[src/rtl/mem_port_arbiter.sv]
// mem_port_arbiter: shares one single-port memory between the fetch (F) and
// data (M) pipeline stages. Each access runs through a req/ready handshake,
// and stallF/stallM are held until that stage's access completes.
// Optional feature macro: ARB_IFETCH_BUF_EN adds a one-entry fetch buffer
// that answers repeated fetches of the same word without a memory access.
module mem_port_arbiter #(
   parameter int DPRIO = 1
) (
   input  logic        clk,
   input  logic        reset,
   input  logic        i_req,
   input  logic [31:0] i_addr,
   output logic [31:0] i_rdata,
   output logic        i_valid,
   input  logic        d_req,
   input  logic [31:0] d_addr,
   input  logic [31:0] d_wdata,
   input  logic [1:0]  d_memwrite,
   output logic [31:0] d_rdata,
   output logic        d_valid,
   output logic        stallF,
   output logic        stallM,
   output logic        m_req,
   output logic [31:0] m_addr,
   output logic        m_we,
   output logic [3:0]  m_be,
   output logic [31:0] m_wdata,
   input  logic [31:0] m_rdata,
   input  logic        m_ready
);

   typedef enum logic [1:0] {IDLE, DACC, IACC} arbState_t;

   arbState_t   state;
   logic        iValidQ;
   logic        dValidQ;
   logic [31:0] iRdataQ;
   logic [31:0] dRdataQ;
   logic        iElig;
   logic        dElig;
   logic        pickD;
   logic        pickI;
   logic        dWe;
   logic [3:0]  dBe;
   logic [31:0] dWdata;
   logic        unusedOk;

   // Fetch addresses are always word aligned on the memory side.
   assign unusedOk = &{1'b0, i_addr[1:0]};

`ifdef ARB_IFETCH_BUF_EN
   logic [29:0] bufTag;
   logic [31:0] bufData;
   logic        bufValid;
   logic        iHit;

   // A hit answers the fetch in the same cycle regardless of FSM state.
   assign iHit    = i_req & bufValid & (i_addr[31:2] == bufTag);
   assign i_valid = iValidQ | iHit;
   assign i_rdata = iHit ? bufData : iRdataQ;

   // Fill the buffer on every fetch completion; drop it when a store hits the buffered word.
   always_ff @(posedge clk or posedge reset) begin
      if (reset) begin
         bufTag   <= '0;
         bufData  <= '0;
         bufValid <= 1'b0;
      end else if (state == IACC && m_ready) begin
         bufTag   <= m_addr[31:2];
         bufData  <= m_rdata;
         bufValid <= 1'b1;
      end else if (state == DACC && m_ready && m_we && (m_addr[31:2] == bufTag)) begin
         bufValid <= 1'b0;
      end
   end
`else
   assign i_valid = iValidQ;
   assign i_rdata = iRdataQ;
`endif

   assign d_valid = dValidQ;
   assign d_rdata = dRdataQ;
   assign stallF  = i_req & ~i_valid;
   assign stallM  = d_req & ~d_valid;

   // A request seen during its own valid cycle is the one just served, so it is not eligible.
   always_comb begin
      iElig = i_req & ~i_valid;
      dElig = d_req & ~d_valid;
      pickD = dElig & (~iElig | (DPRIO != 0));
      pickI = iElig & ~pickD;
   end

   // Translate the memwrite code into write strobe, little-endian lanes and replicated data.
   always_comb begin
      dWe    = 1'b0;
      dBe    = 4'b1111;
      dWdata = d_wdata;
      case (d_memwrite)
         2'b01: begin
            dWe = 1'b1;
         end
         2'b10: begin
            dWe    = 1'b1;
            dBe    = d_addr[1] ? 4'b1100 : 4'b0011;
            dWdata = {2{d_wdata[15:0]}};
         end
         2'b11: begin
            dWe    = 1'b1;
            dBe    = 4'b0001 << d_addr[1:0];
            dWdata = {4{d_wdata[7:0]}};
         end
         default: begin
            dWe = 1'b0;
         end
      endcase
   end

   // Arbitration FSM: latch the winner's access fields, hold them until m_ready, then pulse valid.
   always_ff @(posedge clk or posedge reset) begin
      if (reset) begin
         state   <= IDLE;
         m_req   <= 1'b0;
         m_we    <= 1'b0;
         m_be    <= 4'b0000;
         m_addr  <= '0;
         m_wdata <= '0;
         iValidQ <= 1'b0;
         dValidQ <= 1'b0;
         iRdataQ <= '0;
         dRdataQ <= '0;
      end else begin
         iValidQ <= 1'b0;
         dValidQ <= 1'b0;
         case (state)
            IDLE: begin
               if (pickD) begin
                  state   <= DACC;
                  m_req   <= 1'b1;
                  m_addr  <= {d_addr[31:2], 2'b00};
                  m_we    <= dWe;
                  m_be    <= dBe;
                  m_wdata <= dWdata;
               end else if (pickI) begin
                  state   <= IACC;
                  m_req   <= 1'b1;
                  m_addr  <= {i_addr[31:2], 2'b00};
                  m_we    <= 1'b0;
                  m_be    <= 4'b1111;
                  m_wdata <= '0;
               end
            end
            DACC: begin
               if (m_ready) begin
                  state   <= IDLE;
                  m_req   <= 1'b0;
                  m_we    <= 1'b0;
                  dRdataQ <= m_rdata;
                  dValidQ <= 1'b1;
               end
            end
            IACC: begin
               if (m_ready) begin
                  state   <= IDLE;
                  m_req   <= 1'b0;
                  m_we    <= 1'b0;
                  iRdataQ <= m_rdata;
                  iValidQ <= 1'b1;
               end
            end
            default: begin
               state <= IDLE;
               m_req <= 1'b0;
            end
         endcase
      end
   end

endmodule

[config.mk]
export PLATFORM = asap7
export DESIGN_NAME = mem_port_arbiter
export DESIGN_NICKNAME = d
export VERILOG_FILES = /design/src/rtl/mem_port_arbiter.sv
export SDC_FILE = /design/constraint.sdc
export NUM_CORES = 1
export LEC_CHECK = 0
export BUFFER_PORTS_ARGS = -buffer_cell BUFx2_ASAP7_75t_R
export CAP_MARGIN = 20
export CORE_ASPECT_RATIO = 1.25
export CORE_MARGIN = 1
export CORE_UTILIZATION = 52
export CORNER = BC
export DETAILED_ROUTE_END_ITERATION = 10
export PLACE_DENSITY = 0.82
export SLEW_MARGIN = 5
export SYNTH_ARGS = -nofsm -noshare
export SYNTH_HDL_FRONTEND = slang
export SYNTH_SLANG_ARGS = --single-unit
[constraint.sdc]
# times in ps, capacitances in fF
create_clock -name clk -period 352 [get_ports clk]
set_input_delay 17.6 -clock clk [delete_from_list [all_inputs] [get_ports clk]]
set_output_delay 17.6 -clock clk [all_outputs]
set_load 0.5 [all_outputs]
==> impl_metrics.tcl, run 1 <==
set metrics [dict create \
    status "finished clean" \
    core_um2 196 \
    grt_pass1_wl_um 4680 \
    drc 0 \
    maxSlewHeadroom_pct 43.9 \
    cp.arrival_ps 337 \
    cp.required_ps 399 \
    critPathKind "reg -> reg" \
    final_nets 1513 \
    die-area_um2 259 \
    syn2layout_area_growth_pct 47.2 \
    root_buffer "BUFx4" \
    power_w 0.00320 \
    startpoint_type "flop" \
    fill_cells 822 \
    final_area_um2 152 \
    cts.path.max_buffers 2 \
    cap_violations 0 \
    cts_num_sinks 136 \
    clk_pin_slew_ps 13 \
    boundaryPins 273 \
    drive_above_1_share_pct 44.9 \
    grt.overflow.total 0 \
    grt_setup_unrepaired "false" \
    worstPathMaxFanout 59 \
    yosys.area.top_type "DFFASRHQNx1" \
    finalHoldViolCount 0 \
    ys_ff_latch 136 \
    netlist.area_leader.share_pct 50.0 \
    fmax_mhz 3440 \
    wirelength_um 3060 \
    die_x_um 14.6 \
    postSynthAreaPerCell_um2 0.135 \
    die_h_um 17.7 \
    p_per_area_nw_per_um2 21100 \
    dp_hpwl_um 1860 \
    synth_common_cells "184 x INVx1, 136 x DFFASRHQNx1, 82 x AO21x1" \
    place_congestion 0.600 \
    rr_startpoint "state[0]" \
    leakage_nw 73.9 \
    crit_path_start "state[0]" \
    yosysSeqAreaShare_pct 50.0 \
    worstMarginPinSlew_ps 180 \
    clock_latency_ps 61 \
    htree_num_levels 4 \
    async_flop_share_pct 100 \
    cts_made_buffers 17 \
    initial_core_util_pct 52.5 \
    synth_cells 762 \
    hold_class "in -> reg" \
    vias 9917 \
    grt_max_degree 72 \
    netlist_area_um2 103 \
    grt_pass1_vias 9295 \
    vias_per_cell 6.58 \
    synth_area_leaders "DFFASRHQNx1 50%, INVx1 7.8%, AOI21x1 7.4%" \
    synth.most_common_cell "INVx1" \
    drtIter0Drc 409 \
    setup_viol 0 \
    fin_worst_skew_ps 2.99 \
    ant_nets 0 \
    finalSetupTns_ps 0 \
    num_rows 58 \
    port-buffer-count 268 \
    synthFlopType "DFFASRHQNx1" \
    firstDrtPassIters 4 \
    post-cts-setup-buffer-count 0 \
    ir_drop_uv 7500 \
    diodes 0 \
    crit_path_end_kind "flop" \
    placed_area_um2 128 \
    yosys_warnings 1 \
    fin_crit_ps 291 \
    grt_usage_pct 14.1 \
    post_synth_num_cell_types 27 \
    worstHoldStart "m_rdata[4]" \
    cts_tree "done" \
    wl_per_cell_um 2.03 \
    finalCritPeriodShare_pct 82.6 \
    slew_violations 0 \
    r2r_cells 4 \
    holdPathStages 5 \
]
==> final cells by class <==
cell class | instances | area [µm²] | share of cell area [%]
timing repair buffer | 530 | 39.2 | 25.8
tie | 138 | 6.04 | 3.98
inverter | 184 | 8.08 | 5.33
clock inverter | 11 | 1.24 | 0.817
multi-input combinational | 371 | 38.0 | 25.1
tap | 116 | 3.38 | 2.23
clock buffer | 21 | 4.14 | 2.73
sequential | 136 | 51.6 | 34.0
==> report_power, final <==
group | internal, W | total [W] | switching (W)
Combinational | 0.000737 | 0.00142 | 0.000687
Clock | 0.000349 | 0.000609 | 0.000260
Sequential | 0.000989 | 0.00117 | 0.000181
Total | 0.00208 | 0.00320 | 0.00113
==> flip-flops by register name (all words and copies together), names as in the netlist <==
register	cells
i_rdata	32
d_valid	1
state	2
m_addr	30
m_we	1
m_be	4
i_valid	1
d_rdata	32
m_wdata	32
m_req	1
==> cells by family (layout without fill, tap and decap cells) <==
logic type | Yosys count | after routing | share of synthesized area [%]
xor gates and xnor gates | 1 | 1 | 0.156
buffers and inverters | 253 | 746 | 13.0
DFF | 136 | 136 | 50.0
adders and majority gates | 1 | 1 | 0.127
other | 2 | 138 | 0.0849
and+or+nand+nor | 136 | 136 | 12.6
AOI/OAI and AO/OA | 233 | 233 | 24.0
==> placed cells by master, fill, tap and decap left out, types with 8 or more instances in the layout <==
master       count
AO21x1          82
DFFASRHQNx1    136
AND3x1          40
TIEHIx1        136
BUFx2          516
OAI22x1          8
OA21x2          34
OAI21x1          8
AO32x1          25
BUFx10          16
AND4x1          66
BUFx3           12
NAND2x1         12
AND2x2          11
OA211x2          8
INVx1          183
AOI21x1         65
==> path summary, 6_finish.rpt <==
path	endpoint	slack (ps)
max in group asynchronous	d_rdata[26]	264
worst min register to register	d_rdata[13]	39
worst max-delay path	m_be[3]	61
worst max register to register	m_be[3]	61
min in group asynchronous	m_be[1]	15
worst min-delay path	i_rdata[4]	2
==> metal layers <==
metal	track usage, %	routed length (µm)
M5	6.19	208
M4	4.17	386
M3	30.8	1610
M2	27.8	849
M7	0	0
M6	0	0
==> worst max-delay path, stage by stage (launching register included) <==
cell	delay, ps
DFFASRHQNx1	91
AND2x2	40
NAND2x2	55
OA31x2	48
BUFx2	14
==> what timing repair did <==
action | 4_1_cts | 5_1_grt
gates resized for setup | 0 | 0
endpoints found under the setup margin | 0 | 0
hold buffers | 238 | 9
endpoints found under the hold margin | 163 | 22
==> stage by stage <==
| step | worst slack (ps) | util (%) | cells | hold WS, ps |
|---|---|---|---|---|
| 6_report | 61.4 | 77.3 | 1507 | 1.93 |
| 4_1_cts | 70.7 | 76.8 | 1497 | 0.00284 |
| 3_3_place_gp | 81.9 | 65.2 | 1227 | 35.1 |
| 5_1_grt | 54.9 | 77.3 | 1507 | 0.121 |
| 3_5_place_dp | 79.8 | 65.2 | 1227 | 35.4 |
| 2_1_floorplan | 80.8 | - | 898 | 21.6 |
No activity file was read; power rests on OpenSTA's default activity.
==> inputs of run 2 (changes only) <==
--- a/config.mk
+++ b/config.mk
@@ -9,10 +9,10 @@
 export CAP_MARGIN = 20
 export CORE_ASPECT_RATIO = 1.25
 export CORE_MARGIN = 1
-export CORE_UTILIZATION = 52
+export CORE_UTILIZATION = 47
 export CORNER = BC
 export DETAILED_ROUTE_END_ITERATION = 10
-export PLACE_DENSITY = 0.82
+export PLACE_DENSITY = 0.78
 export SLEW_MARGIN = 5
 export SYNTH_ARGS = -nofsm -noshare
 export SYNTH_HDL_FRONTEND = slang
==> constraint.sdc (replaced) <==
# times in ps, capacitances in fF
create_clock -name clk -period 250 [get_ports clk]
set_input_delay 12.5 -clock clk [delete_from_list [all_inputs] [get_ports clk]]
set_output_delay 12.5 -clock clk [all_outputs]
set_load 0.5 [all_outputs]
==> run 2 against run 1 <==
  * Combinational power grew 54%
  * Sequential power grew 39%
  * Final cell count grew 3.6%
  * Hold slack gained 1.2 ps
  * Critical path depth shrank 1
  * Clock-buffer cell count is the same
==> impl_metrics.tcl, run 2 (synthesis gave the netlist of run 1 again) <==
set metrics [dict create \
    place_congestion 0.568 \
    drc 0 \
    post-cts-setup-buffer-count 0 \
    place_inst 1240 \
    worstMarginPinSlew_ps 128 \
    clock_latency_ps 62 \
    fill_cells 1008 \
    dp_hpwl_um 1920 \
    power.internal_w 0.00306 \
    p_per_area_nw_per_um2 30200 \
    boundaryPins 273 \
    cts_made_buffers 17 \
    fmax_mhz 4310 \
    layout_commonest_cell "BUFx2" \
    wirelength_um 3080 \
    power_w 0.00468 \
    seqPwrFrac_pct 34.8 \
    p_clk_share_pct 18.5 \
    setup_viol 0 \
    diodes 0 \
    dp_worst_setup_slack_ps 60.3 \
    finalSetupTns_ps 0 \
    leakage_nw 76.6 \
    status "finished clean" \
    cp.arrival_ps 220 \
    p_sw_share_pct 34.8 \
    die_x_um 15.2 \
    htree_num_levels 4 \
    finalCritPeriodShare_pct 92.9 \
    grt_pass1_vias 9313 \
    path_buf_inv 2 \
    maxSlewHeadroom_pct 60.0 \
    syn2layout_area_growth_pct 50.7 \
    slowest_stage "DFFASRHQNx1" \
    slew_violations 0 \
    finalHoldViolCount 0 \
    cts_num_sinks 136 \
    vias 10100 \
    core_um2 217 \
    cts_tree "done" \
    die_h_um 18.6 \
    grt_max_degree 67 \
    startpoint_type "flop" \
    root_buffer "BUFx4" \
    firstDrtPassIters 4 \
    critPathKind "reg -> out" \
    cp.required_ps 238 \
    stdcell_count 1561 \
    drive_above_1_share_pct 46.7 \
    fin_ws_ps 17.9 \
    ant_nets 0 \
    worstPathCellList "NAND2x1 -> INVx1 -> BUFx2" \
    worstPathMaxFanout 26 \
    drtIter0Drc 262 \
    initial_core_util_pct 47.5 \
    hold_buffers 255 \
    cts_resized 0 \
    crit_path_end_kind "output pin" \
    clk_pin_slew_ps 14 \
    ir_drop_uv 9010 \
    final_nets 1561 \
    slowest_delay_ps 55 \
    cap_violations 0 \
    netSwitchingPower_w 0.00163 \
    cp_top_family "buffers and inverters" \
    cts.path.max_buffers 2 \
    fin_worst_skew_ps 3.11 \
    grt_usage_pct 13.0 \
    grt_pass1_wl_um 4670 \
    grt_setup_unrepaired "false" \
    hold_class "in -> reg" \
    layout_common_cells "557 x BUFx2, 183 x INVx1, 136 x DFFASRHQNx1, 136 x TIEHIx1, 82 x AO21x1" \
    grt.overflow.total 0 \
    die-area_um2 283 \
    combPwrFrac_pct 46.7 \
    wl_per_cell_um 1.98 \
    port-buffer-count 268 \
    num_rows 61 \
    vias_per_cell 6.47 \
    fin_crit_ps 232 \
    ff2ff_setup_slack_ps 42 \
]
==> run 2: power groups by stage <==
stage,Combinational (W),Clock (W),Sequential (W)
floorplan,0.00128,0,0.00161
global placement,0.00182,0,0.00164
detailed placement,0.00184,0,0.00164
CTS,0.00214,0.000870,0.00162
global route,0.00229,0.000898,0.00165
finish,0.00219,0.000867,0.00163
==> run 2: final timing paths <==
kind / depth (start not counted) / endpoint / start
setup reg to reg: 5 / m_wdata[27] / d_valid
max in group asynchronous: 6 / m_wdata[25] / reset
hold / removal: 6 / d_rdata[30] / m_rdata[30]
setup / recovery: 3 / stallM / d_valid
hold reg to reg: 1 / d_rdata[10] / d_rdata[10]
min in group asynchronous: 5 / m_addr[30] / reset
==> run 2: cell type report <==
type	count	area (µm²)	area share [%]
clock buffer	21	4.24	2.73
clock inverter	11	1.01	0.648
inverter	184	8.08	5.20
multi-input combinational	371	38.0	24.5
sequential	136	51.6	33.2
tap	122	3.56	2.29
tie	138	6.04	3.89
timing repair buffer	578	42.9	27.6
==> run 2: metrics by stage <==
step                area, µm²  util, %  hold slack [ps]
floorplan                 109        -             16.5
global placement          129     59.5             29.8
detailed placement        129     59.5             30.3
CTS                       153     70.5            -17.7
global route              155     71.6            0.223
finish                    155     71.6             3.12
==> run 2: routing by layer <==
metal | routed length [µm] | up-vias | global-route usage (%)
M1 | - | 3710 | -
M2 | 842 | 5296 | 24.7
M3 | 1670 | 885 | 29.0
M4 | 372 | 215 | 4.38
M5 | 198 | 0 | 5.42
M6 | 0 | 0 | 0
M7 | 0 | - | 0
==> run 2: worst min-delay path: cells and delay by family <==
kind	cells	cell delay, ps
compound gates	1	6
simple gates	1	20
buf+inv	4	40
==> inputs of run 3 (changes only) <==
--- a/config.mk
+++ b/config.mk
@@ -7,7 +7,7 @@
 export LEC_CHECK = 0
 export BUFFER_PORTS_ARGS = -buffer_cell BUFx2_ASAP7_75t_R
 export CAP_MARGIN = 20
-export CORE_ASPECT_RATIO = 1.25
+export CORE_ASPECT_RATIO = 1.1
 export CORE_MARGIN = 1
 export CORE_UTILIZATION = 47
 export CORNER = BC
==> run 3 against run 2 <==
  * Die area is 0.11% lower
  * Routed wire length is 0.94% higher
  * Clock skew is 0.48 ps lower
  * Largest cell class unchanged
  * Cell area is 0.66% lower
  * Global-route usage hardly changed
  * Critical endpoint is now m_wdata[26]
  * Fmax is 9.4% higher
  * Clock-buffer cell count is 2 lower
  * Power is 1.3% lower
  * Largest power group unchanged
  * Utilization is 0.16 points lower
  * Via count is 0.48% lower
  * Worst setup slack better by 20 ps
==> impl_metrics.tcl, run 3 (synthesis gave the netlist of run 1 again) <==
set metrics [dict create \
    finalSetupTns_ps 0 \
    final_nets 1553 \
    wl_per_cell_um 2.01 \
    die_h_um 17.5 \
    grt_max_degree 60 \
    multi_input_area_um2 38.0 \
    slowest_delay_ps 62 \
    layout_commonest_cell "BUFx2" \
    seq_area_um2 51.6 \
    ir_drop_uv 12500 \
    port-buffer-count 268 \
    cts.path.max_buffers 2 \
    worstPathCellList "BUFx6f -> AND4x1 -> OAI21x1 -> BUFx2 -> OAI22x1 -> BUFx2" \
    firstDrtPassIters 4 \
    boundaryPins 273 \
    initial_core_util_pct 47.7 \
    layout_common_cells "549 x BUFx2, 183 x INVx1, 136 x DFFASRHQNx1, 136 x TIEHIx1, 82 x AO21x1" \
    place_congestion 0.572 \
    clk_pin_slew_ps 14 \
    core_um2 216 \
    cts_num_sinks 136 \
    dr_wl_m4_um 383 \
    finalCritPeriodShare_pct 84.9 \
    fin_crit_ps 212 \
    cts_resized 0 \
    cap_violations 0 \
    status "finished clean" \
    fmax_mhz 4710 \
    fin_worst_skew_ps 2.63 \
    routed-wl-m3_um 1620 \
    crit_path_end_kind "flop" \
    root_buffer "BUFx4" \
    startpoint_type "flop" \
    syn2layout_area_growth_pct 49.8 \
    leakage_nw 75.6 \
    critPathKind "reg -> reg" \
    ant_nets 0 \
    drive_above_1_share_pct 46.4 \
    vias_per_cell 6.51 \
    grt.overflow.total 0 \
    grt_pass1_wl_um 4730 \
    htree_num_levels 4 \
    dp_hpwl_um 1910 \
    cts_made_buffers 17 \
    drt-m2-wl_um 912 \
    power_w 0.00462 \
    post-cts-setup-buffer-count 0 \
    grt_setup_unrepaired "false" \
    diodes 0 \
    p_per_area_nw_per_um2 30000 \
    cp.arrival_ps 259 \
    fill_cells 970 \
    maxSlewHeadroom_pct 63.2 \
    slowest_stage "AND4x1" \
    finalHoldViolCount 0 \
    die-area_um2 283 \
    worstMarginPinSlew_ps 118 \
    die_x_um 16.1 \
    cp.required_ps 297 \
    grt_usage_pct 13.0 \
    slew_violations 0 \
    drc 0 \
    drtIter0Drc 232 \
    grt_pass1_vias 9456 \
    hold_class "in -> reg" \
    cts_tree "done" \
    vias 10100 \
    num_rows 57 \
    clock_latency_ps 61 \
    crit_top_cell "BUFx2" \
    wirelength_um 3110 \
    worstPathMaxFanout 40 \
    setup_viol 0 \
]
[run 3: cell types whose count changed in the layout (fill, tap and decap cells not counted), moves of 2 or more]
cell / previous run / this run
INVx3: 4 / 7
BUFx2: 557 / 549
BUFx3: 14 / 16
INVx5: 6 / 3
BUFx6f: 7 / 5
[run 3: stage by stage]
stage,area (µm²),setup WS (ps),utilization [%],hold WS (ps),cells
4_1_cts,152,35.4,70.6,-16.4,1519
5_1_grt,154,29.8,71.4,0.549,1545
6_report,154,37.8,71.4,3.12,1545
3_5_place_dp,129,59.6,59.6,30.3,1232
2_1_floorplan,109,89.0,-,16.5,898
3_3_place_gp,129,61.0,59.6,29.8,1232
[run 3: path summary, 6_finish.rpt]
check,start,endpoint,slack [ps],cells after the start
worst min-delay path,d_wdata[22],m_wdata[22],3,5
max in group asynchronous,reset,m_wdata[29],188,6
worst min register to register,i_rdata[8],i_rdata[8],39,1
min in group asynchronous,reset,m_be[0],8,6
worst max register to register,state[1],m_wdata[26],38,6
worst max-delay path,state[1],m_wdata[26],38,6
[run 3: repair_timing]
item	4_1_cts	5_1_grt
hold endpoints to repair	166	26
hold buffers	255	26
endpoints found under the setup margin	0	0
[run 3: layout make-up]
cell class	instances	area share (%)
clock buffers	19	2.48
flip-flops and latches	136	33.4
multi-input cells	371	24.6
repair buffers	570	27.3
inverters	184	5.23
clock inverters	13	0.860
well taps	114	2.15
tie cells	138	3.91
[run 3: layer usage]
layer	vias to the layer above	share of wire [%]	GRT usage (%)
M7	-	0	0
M6	0	0	0
M5	0	6.4	5.06
M4	201	12	3.85
M3	934	52	27.7
M2	5228	29	27.3
M1	3694	-	-
[run 3: critical path, delay by kind of cell, from the launching register on]
family / cells / cell delay, ps
AO/OA/AOI/OAI: 2 / 28
buffers and inverters: 3 / 57
flip-flops: 1 / 45
AND/OR/NAND/NOR: 1 / 62
[run 3: where the power goes]
group | internal (W) | switching, W
combinational | 0.00114 | 0.00102
clock | 0.000462 | 0.000368
sequential | 0.00139 | 0.000231
